## src/rtl/ctrl_fsm_mc.sv

```systemverilog
// Multicycle control unit: handshaked fetch, opcode latch, and FETCH/DECODE/EXEC/MEM/WB/BRANCH
// sequencing that drives the datapath muxes, register file, flag register and data memory.
module ctrl_fsm_mc #(
  parameter int OPCODE_W      = 4,
  parameter int ALUCTL_W      = 2,
  parameter int MULDIV_CYCLES = 4
) (
  input  logic                clk,
  input  logic                rst_n,
  input  logic                instr_valid,
  output logic                instr_ready,
  input  logic [OPCODE_W-1:0] opcode,
  input  logic                flag_z,
  input  logic                mem_ready,
  output logic                ir_write,
  output logic                pc_write,
  output logic                pc_src,
  output logic                reg_write,
  output logic                alu_src,
  output logic                imm_src,
  output logic                ra1_src,
  output logic                ra2_src,
  output logic [ALUCTL_W-1:0] alu_control,
  output logic                flag_update,
  output logic                mem_to_reg,
  output logic                mem_read,
  output logic                mem_write,
  output logic                illegal_op,
  output logic                busy
);

  localparam int CNT_W = (MULDIV_CYCLES > 1) ? $clog2(MULDIV_CYCLES) : 1;

  typedef enum logic [2:0] {
    ST_FETCH  = 3'd0,
    ST_DECODE = 3'd1,
    ST_EXEC   = 3'd2,
    ST_MEM    = 3'd3,
    ST_WB     = 3'd4,
    ST_BRANCH = 3'd5
  } state_t;

  state_t              state_r;
  state_t              next_state_s;
  logic [OPCODE_W-1:0] op_r;
  logic [CNT_W-1:0]    cnt_r;

  logic [3:0] op_lo_s;
  logic       muldiv_s;
  logic       last_exec_s;
  logic [1:0] dec_ctl_s;
  logic       dec_alu_src_s;
  logic       dec_imm_src_s;
  logic       dec_ra1_src_s;
  logic       dec_ra2_src_s;

  // Defined opcodes are 0000-1000 and 1111 with every bit above [3:0] clear.
  function automatic logic op_legal(input logic [OPCODE_W-1:0] op);
    logic upper_zero;
    upper_zero = ((op >> 32'd4) == {OPCODE_W{1'b0}});
    op_legal   = upper_zero && ((op[3:0] <= 4'd8) || (op[3:0] == 4'hF));
  endfunction

  assign op_lo_s     = op_r[3:0];
  assign muldiv_s    = (op_lo_s[3:2] == 2'b00);
  assign last_exec_s = !muldiv_s || (cnt_r == {CNT_W{1'b0}});

  // State register.
  always_ff @(posedge clk or negedge rst_n) begin
    if (!rst_n) begin
      state_r <= ST_FETCH;
    end else begin
      state_r <= next_state_s;
    end
  end

  // Opcode latch on an accepted fetch.
  always_ff @(posedge clk or negedge rst_n) begin
    if (!rst_n) begin
      op_r <= {OPCODE_W{1'b0}};
    end else if ((state_r == ST_FETCH) && instr_valid) begin
      op_r <= opcode;
    end else begin
      op_r <= op_r;
    end
  end

  // Execute-cycle counter: loaded in DECODE, counts down only for mul/div.
  always_ff @(posedge clk or negedge rst_n) begin
    if (!rst_n) begin
      cnt_r <= {CNT_W{1'b0}};
    end else if ((state_r == ST_DECODE) && op_legal(op_r)) begin
      cnt_r <= CNT_W'(MULDIV_CYCLES - 1);
    end else if ((state_r == ST_EXEC) && muldiv_s && (cnt_r != {CNT_W{1'b0}})) begin
      cnt_r <= cnt_r - CNT_W'(1);
    end else begin
      cnt_r <= cnt_r;
    end
  end

  // Per-opcode ALU and operand-mux settings, shared by EXEC and MEM.
  always_comb begin
    dec_ctl_s     = 2'b00;
    dec_alu_src_s = 1'b0;
    dec_imm_src_s = 1'b0;
    dec_ra1_src_s = 1'b0;
    dec_ra2_src_s = 1'b0;
    case (op_lo_s)
      4'h0, 4'h1: begin
        dec_ctl_s     = 2'b01;
        dec_alu_src_s = op_lo_s[0];
      end
      4'h2, 4'h3: begin
        dec_ctl_s     = 2'b10;
        dec_alu_src_s = op_lo_s[0];
      end
      4'h5: begin
        dec_alu_src_s = 1'b1;
        dec_imm_src_s = 1'b1;
      end
      4'h6: begin
        dec_alu_src_s = 1'b1;
        dec_imm_src_s = 1'b1;
        dec_ra2_src_s = 1'b1;
      end
      4'h7: begin
        dec_alu_src_s = 1'b1;
        dec_ra1_src_s = 1'b1;
        dec_ra2_src_s = 1'b1;
      end
      4'h8: begin
        dec_ctl_s = 2'b11;
      end
      4'hF: begin
        dec_alu_src_s = 1'b1;
      end
      default: begin
        dec_ctl_s = 2'b00;
      end
    endcase
  end

  // Next-state and output decode; everything is held low while reset is asserted.
  always_comb begin
    next_state_s = state_r;
    instr_ready  = 1'b0;
    ir_write     = 1'b0;
    pc_write     = 1'b0;
    pc_src       = 1'b0;
    reg_write    = 1'b0;
    alu_src      = 1'b0;
    imm_src      = 1'b0;
    ra1_src      = 1'b0;
    ra2_src      = 1'b0;
    alu_control  = {ALUCTL_W{1'b0}};
    flag_update  = 1'b0;
    mem_to_reg   = 1'b0;
    mem_read     = 1'b0;
    mem_write    = 1'b0;
    illegal_op   = 1'b0;
    busy         = 1'b0;
    if (!rst_n) begin
      next_state_s = ST_FETCH;
    end else begin
      case (state_r)
        ST_FETCH: begin
          instr_ready = 1'b1;
          if (instr_valid) begin
            ir_write     = 1'b1;
            next_state_s = ST_DECODE;
          end else begin
            next_state_s = ST_FETCH;
          end
        end
        ST_DECODE: begin
          busy = 1'b1;
          if (op_legal(op_r)) begin
            next_state_s = ST_EXEC;
          end else begin
            illegal_op   = 1'b1;
            pc_write     = 1'b1;
            next_state_s = ST_FETCH;
          end
        end
        ST_EXEC: begin
          busy        = 1'b1;
          alu_control = ALUCTL_W'(dec_ctl_s);
          alu_src     = dec_alu_src_s;
          imm_src     = dec_imm_src_s;
          ra1_src     = dec_ra1_src_s;
          ra2_src     = dec_ra2_src_s;
          flag_update = last_exec_s && (op_lo_s != 4'h6) && (op_lo_s != 4'h7);
          if (!last_exec_s) begin
            next_state_s = ST_EXEC;
          end else begin
            case (op_lo_s)
              4'h5, 4'h6: next_state_s = ST_MEM;
              4'h7: begin
                pc_write     = 1'b1;
                pc_src       = 1'b1;
                next_state_s = ST_FETCH;
              end
              4'h8:    next_state_s = ST_BRANCH;
              default: next_state_s = ST_WB;
            endcase
          end
        end
        ST_MEM: begin
          busy        = 1'b1;
          alu_control = ALUCTL_W'(dec_ctl_s);
          alu_src     = dec_alu_src_s;
          imm_src     = dec_imm_src_s;
          ra1_src     = dec_ra1_src_s;
          ra2_src     = dec_ra2_src_s;
          if (op_lo_s == 4'h5) begin
            mem_read = 1'b1;
          end else begin
            mem_write = 1'b1;
          end
          if (!mem_ready) begin
            next_state_s = ST_MEM;
          end else if (op_lo_s == 4'h5) begin
            next_state_s = ST_WB;
          end else begin
            pc_write     = 1'b1;
            next_state_s = ST_FETCH;
          end
        end
        ST_BRANCH: begin
          busy         = 1'b1;
          pc_write     = 1'b1;
          pc_src       = flag_z;
          next_state_s = ST_FETCH;
        end
        ST_WB: begin
          busy         = 1'b1;
          reg_write    = 1'b1;
          pc_write     = 1'b1;
          mem_to_reg   = (op_lo_s != 4'h5);
          next_state_s = ST_FETCH;
        end
        default: begin
          next_state_s = ST_FETCH;
        end
      endcase
    end
  end

endmodule

```

## config.mk

```make
export PLATFORM = asap7
export DESIGN_NAME = ctrl_fsm_mc
export DESIGN_NICKNAME = d
export VERILOG_FILES = /design/src/rtl/ctrl_fsm_mc.sv
export SDC_FILE = /design/constraint.sdc
export NUM_CORES = 1
export LEC_CHECK = 0
export ABC_AREA = 0
export BUFFER_PORTS_ARGS = -buffer_cell BUFx2_ASAP7_75t_R
export CORE_ASPECT_RATIO = 0.75
export CORE_MARGIN = 1
export CORE_UTILIZATION = 48
export CORNER = TC
export CTS_BUF_LIST = BUFx16f_ASAP7_75t_R
export CTS_CLUSTER_DIAMETER = 10
export DETAILED_ROUTE_END_ITERATION = 8
export GPL_ROUTABILITY_DRIVEN = 0
export HOLD_SLACK_MARGIN = 3.0
export PLACE_DENSITY = 0.75
export SLEW_MARGIN = 20
export SYNTH_ARGS = -nofsm -noshare
export SYNTH_HDL_FRONTEND = slang
export SYNTH_SLANG_ARGS = --single-unit
```

## constraint.sdc

```tcl
# times in ps, capacitances in fF
create_clock -name clk -period 230 [get_ports clk]
set_clock_uncertainty 5 [all_clocks]
set_input_delay 11.5 -clock clk [delete_from_list [all_inputs] [get_ports clk]]
set_output_delay 11.5 -clock clk [all_outputs]
set_load 3 [all_outputs]
```

==> run metrics, run 1 <==
Hold Crit Class in -> reg; Netlist cell types 29; 1st-iter DRT viols 7; Vias/cell 6.37; CTS tree done; routed len/inst 1.76 um; CP Max Fanout 5; vias in the first global route 1,045; Setup violations, final 19; placed standard-cell area 15.3 um2; ANT nets after route 0; final setup margin -42.9 ps; DRC 0; Critical Path End Type output pin; critical path class reg -> out; die area 47.6 um2; VDD IR-drop max 7.68 mV; number of max-cap violations 0; CP required about 210 ps; fmax 3660 MHz; Die Y slightly above 6 um; Sw Share 0.323; switching power ~110 uW; worst-margin pin slew 59.3 ps; combinational fraction of design power 0.473; minimum clock period around 270 ps; fraction of layout cells with a size suffix above 1 0.614; Yosys reg bits 9; largest net degree at the start of global routing 19; clock sink count 9; Top Ports 26; Root Driver BUFx16f; unrepaired setup endpoints after global routing yes; Tot Pwr ~340 uW; clk slew on worst S/H paths 8 ps; design area about 19 um2; max_slew headroom 0.815; placed cell count 164; Final Non-Filler Cells around 190; Clock Power Share 0.340; Final period util 1.19; wire length on M4 42 um; max-slew violations 0; effective utilization at floorplan 0.508; clock insertion delay at the later pin of the skew report 34 ps; Die W approximately 7.6 um; grt ovf 0; DP HPWL 190 um; Leak 0.0205 uW; WL M3 167 um; failing checks setup timing; power density over the cells between 15,000 and 20,000 nW/um2; Seq pwr share 0.187; Setup crit start kind flip-flop; Mapped Area 11.4 um2; DR pass1 iterations 2; Num CTS Buffers 3; Avg Inst Size Synth 0.124 um2; Int Pwr 229 uW; clk buf depth 2; highest routing layer actually used M5; Area growth, synth to finish 67.6%; hold slack 11.8 ps; WP data arrival ~260 ps; core area 22.5 um2; total track usage 0.0847; htree depth 1; Post-Synthesis Cells 92; yosys warns 1; I/O Buffers 25; final net count 168; routed via count 1,198; final wirelength approximately 330 um; final hold violation count 0; wl on M2 112 um; first-pass GRT wire length 498 um; Ant. Diodes 0; status finished with violations; row cnt 15; FILL cells 94; register area share after synthesis 0.298
-- state kept, by name, summed over array words and instances (netlist names) --
| name | count |
|---|---|
| cnt_r | 2 |
| op_lo_s | 4 |
| state_r | 3 |
-- logic make-up after synthesis --
| group | count (synthesis) | synth area share |
|---|---|---|
| AOI/OAI and AO/OA | 20 | 0.194 |
| xor gates and xnor gates | 2 | 0.0280 |
| adders and majority gates | 1 | 0.0115 |
| buffers and inverters | 17 | 0.107 |
| DFF | 9 | 0.298 |
| other | 1 | 0.00382 |
| and+or+nand+nor | 42 | 0.358 |
-- layout by cell type, fill, tap and decap left out, types with 3 or more instances in the layout --
master and n:
NOR2x1 7, BUFx3 31, AND3x1 7, BUFx2 18, AO21x1 6, BUFx6f 13, INVx1 7, DFFASRHQNx1 9
OA21x2 8, BUFx16f 3, AND2x2 5, TIEHIx1 9, INVx2 3, AND4x1 5
-- layer usage --
layer,vias to the layer above,GRT usage
M2,633,0.177
M3,111,0.186
M4,13,0.0208
M7,-,0
M5,0,0.0260
M6,0,0
M1,441,-
-- power by group through the flow --
stage | clock network, uW | registers [uW] | logic (uW)
floorplan | 0 | 59.1 | 95.1
global placement | 0 | 63.0 | 118
detailed placement | 0 | 63.4 | 119
CTS | 116 | 62.3 | 148
global route | 118 | 63.6 | 164
finish | 115 | 63.1 | 160
-- cells in the mapped netlist, drive strengths merged --
cell | n | area (um2)
OR3 | 2 | 0.175
OR2 | 2 | 0.175
MAJ | 1 | 0.131
XNOR2 | 1 | 0.160
NOR2 | 9 | 0.846
AND3 | 9 | 0.802
AND2 | 7 | 0.612
AO21 | 6 | 0.525
OAI21 | 1 | 0.117
NAND2 | 3 | 0.262
DFFASRHQN | 9 | 3.41
OA21 | 8 | 0.816
AO22 | 1 | 0.131
AND5 | 2 | 0.408
OA31 | 1 | 0.219
XOR2 | 1 | 0.160
AND4 | 6 | 0.612
TIEHI | 1 | 0.0437
OR4 | 2 | 0.204
BUF | 8 | 0.816
AO32 | 2 | 0.233
INV | 9 | 0.408
AOI211 | 1 | 0.175
-- worst max-delay path, cell delays in order (launching register included) --
cell and delay, ps:
DFFASRHQNx1 78, AND3x1 32, AOI211x1 22, AND5x2 39, OA31x2 31, BUFx6f 18
-- layout make-up --
type	instances	area (um2)	area share
Tie cell	9	0.394	0.0205
Multi-Input combinational cell	65	7.14	0.372
Timing Repair Buffer	62	5.92	0.309
Inverter	9	0.437	0.0228
Sequential cell	9	3.41	0.178
Clock inverter	1	0.0437	0.00228
Tap cell	30	0.875	0.0456
Clock buffer	3	0.962	0.0502
-- metrics by stage --
step | TNS [ps] | setup WS [ps] | util
after floorplan | -5.25 | -5.25 | -
after global placement | -6.22 | -6.22 | 0.679
after detailed placement | -10.1 | -9.33 | 0.679
after CTS | -221 | -35.6 | 0.828
after global routing | -386 | -47.1 | 0.852
final | -315 | -42.9 | 0.852
-- path summary, 6_finish.rpt --
path,start,endpoint,slack (ps),cells past startpoint
max,op_lo_s[1],pc_write,-43,5
min,opcode[0],op_lo_s[0],12,3
max reg2reg,op_lo_s[1],state_r[1],-18,5
min reg2reg,cnt_r[1],cnt_r[1],69,2
max in group asynchronous,rst_n,cnt_r[0],190,3
min in group asynchronous,rst_n,op_lo_s[0],15,3
-- repair_timing --
item                                    CTS  global route
pin swaps                                19            13
setup buffers                            13             6
resized for setup                        25             9
hold buffers                              6             0
endpoints found under the setup margin   16            22
endpoints found under the hold margin    14             0
Note: power is estimated with default switching activity, not from simulation.
==> run 2: changes to the inputs <==
--- a/config.mk
+++ b/config.mk
@@ -17,6 +17,7 @@
 export GPL_ROUTABILITY_DRIVEN = 0
 export HOLD_SLACK_MARGIN = 3.0
 export PLACE_DENSITY = 0.75
+export REMOVE_ABC_BUFFERS = 1
 export SLEW_MARGIN = 20
 export SYNTH_ARGS = -nofsm -noshare
 export SYNTH_HDL_FRONTEND = slang
==> run metrics, run 2 (synthesis gave the netlist of run 1 again) <==
I/O Buffers 25 (unchanged); fmax 3640 MHz (was 3660 MHz); FILL cells 57 (was 94); 1st-iter DRT viols 12 (was 7); VDD IR-drop max 8.21 mV (was 7.68 mV); first-pass GRT wire length 612 um (was 498 um); CP required 214 ps (about the same); final setup margin -45.0 ps (was -42.9 ps); routed len/inst 2.15 um (was 1.76 um); final hold violation count 0 (unchanged); reg2reg setup slack -28 ps (was -18 ps); minimum clock period 275 ps (was 273 ps); final wirelength 430 um (was 331 um); FF/Latch Area 3.41 um2 (unchanged); pre-CTS WS -13.8 ps (was -9.33 ps); die area 47.6 um2 (unchanged); DP HPWL 211 um (was 190 um); number of flip-flops in the largest register 4 (unchanged); WP data arrival 259 ps (was 256 ps); Ant. Diodes 0 (unchanged); core area 22.5 um2 (unchanged); area occupied by multi-input gates 7.32 um2 (was 7.14 um2); Setup crit start kind flip-flop (unchanged); Vias/cell 6.48 (was 6.37); clock insertion delay at the later pin of the skew report 35 ps (was 34 ps); DRC 0 (unchanged); unrepaired setup endpoints after global routing yes (unchanged); vias in the first global route 1,221 (was 1,045); critical path class reg -> out (unchanged); effective utilization at floorplan 0.508 (unchanged); CTS tree done (unchanged); max-slew violations 0 (unchanged); largest net degree at the start of global routing 13 (was 19); worst-margin pin slew 52.6 ps (was 59.3 ps); Root Driver BUFx16f (unchanged); Critical Path End Type output pin (unchanged); max_slew headroom 0.836 (was 0.815); Area growth, synth to finish 84.6% (was 67.6%); Setup violations, final 20 (was 19); routed via count 1,296 (was 1,198); clk slew on worst S/H paths 8 ps (about the same); total track usage 0.109 (was 0.0847); crit path launch op_lo_s[2] (was op_lo_s[1]); row cnt 15 (unchanged); clk buf depth 2 (unchanged); final net count 180 (was 168); number of max-cap violations 0 (unchanged); DR pass1 iterations 3 (was 2); final core area utilization 0.938 (was 0.852); Num CTS Buffers 3 (unchanged); Top Ports 26 (unchanged); origin of the critical flop-to-flop path op_lo_s[2] (was op_lo_s[1]); Final period util 1.20 (was 1.19); failing checks setup timing (unchanged); CP Max Fanout 4 (was 5); most frequent cells in the layout BUFx3 (33), BUFx6f (21), BUFx2 (18) (was BUFx3 (31), BUFx2 (18), BUFx6f (13)); Die W 7.64 um (unchanged); status finished with violations (unchanged); Hold Crit Class in -> async (was in -> reg); Leak 0.0239 uW (was 0.0205 uW); clock sink count 9 (unchanged); power density over the cells 18,100 nW/um2 (was 17,600 nW/um2); fraction of layout cells with a size suffix above 1 0.665 (was 0.614); commonest non-fill, non-tap cell in the layout BUFx3 (unchanged); Die Y 6.23 um (unchanged); grt ovf 0 (unchanged); htree depth 1 (unchanged); ANT nets after route 0 (unchanged)
run 2: cell types whose count changed in the layout (fill, tap and decap cells not counted):
cell,previous run,this run
BUFx12f,0,1
BUFx3,31,33
BUFx4f,0,1
BUFx6f,13,21
INVx1,7,6
INVx4,0,1
NAND2x1,2,1
NAND2x2,1,2
NOR2x1,7,5
NOR2x2,2,4
run 2: worst paths after layout:
| path | to | depth (start not counted) |
|---|---|---|
| max | pc_write | 5 |
| min in group clk | op_lo_s[3] | 3 |
| max reg2reg | state_r[2] | 6 |
| max in group asynchronous | state_r[2] | 2 |
| min | state_r[0] | 2 |
| min reg2reg | cnt_r[1] | 2 |
run 2: worst max-delay path, stage by stage (launching register included):
cell and delay, ps:
DFFASRHQNx1 74, BUFx3 31, OR4x1 43, AO22x2 30, OA31x2 25, BUFx6f 19
run 2: timing repair:
item | CTS | global route
endpoints found under the setup margin | 19 | 21
cloned | 0 | 0
setup buffers | 19 | 5
hold buffers | 6 | 0
endpoints found under the hold margin | 8 | 0
pin swaps | 19 | 13
resized for setup | 39 | 16
run 2: power by group:
group	switching (uW)	internal, uW	leakage [uW]
Combinational	90.6	114	0.0208
Sequential	9.85	52.0	0.00154
Clock	24.9	90.6	0.00156
Total	125	257	0.0239
run 2: layer usage:
layer	GRT usage	wire length, um
M2	0.206	136
M3	0.240	220
M4	0.0390	55
M5	0.0471	17
M6	0	0
M7	0	0
run 2: final cells by class:
type / instances / area share
well taps: 30 / 0.0414
inverters: 9 / 0.0228
clock buffers: 3 / 0.0455
repair buffers: 74 / 0.362
clock inverters: 1 / 0.00207
tie cells: 9 / 0.0186
flip-flops and latches: 9 / 0.161
multi-input cells: 65 / 0.346
run 2: stage by stage:
| step | hold slack [ps] | area (um2) | power [uW] | std cells | TNS, ps |
|---|---|---|---|---|---|
| 2_1_floorplan | -14.7 | 11.0 | 140 | 92 | -57.5 |
| 3_3_place_gp | 11.1 | 15.6 | 188 | 169 | -19.1 |
| 3_5_place_dp | 11.4 | 15.6 | 190 | 169 | -30.2 |
| 4_1_cts | 3.38 | 20.2 | 356 | 197 | -253 |
| 5_1_grt | 5.81 | 21.1 | 390 | 200 | -537 |
| 6_report | 5.27 | 21.1 | 382 | 200 | -498 |
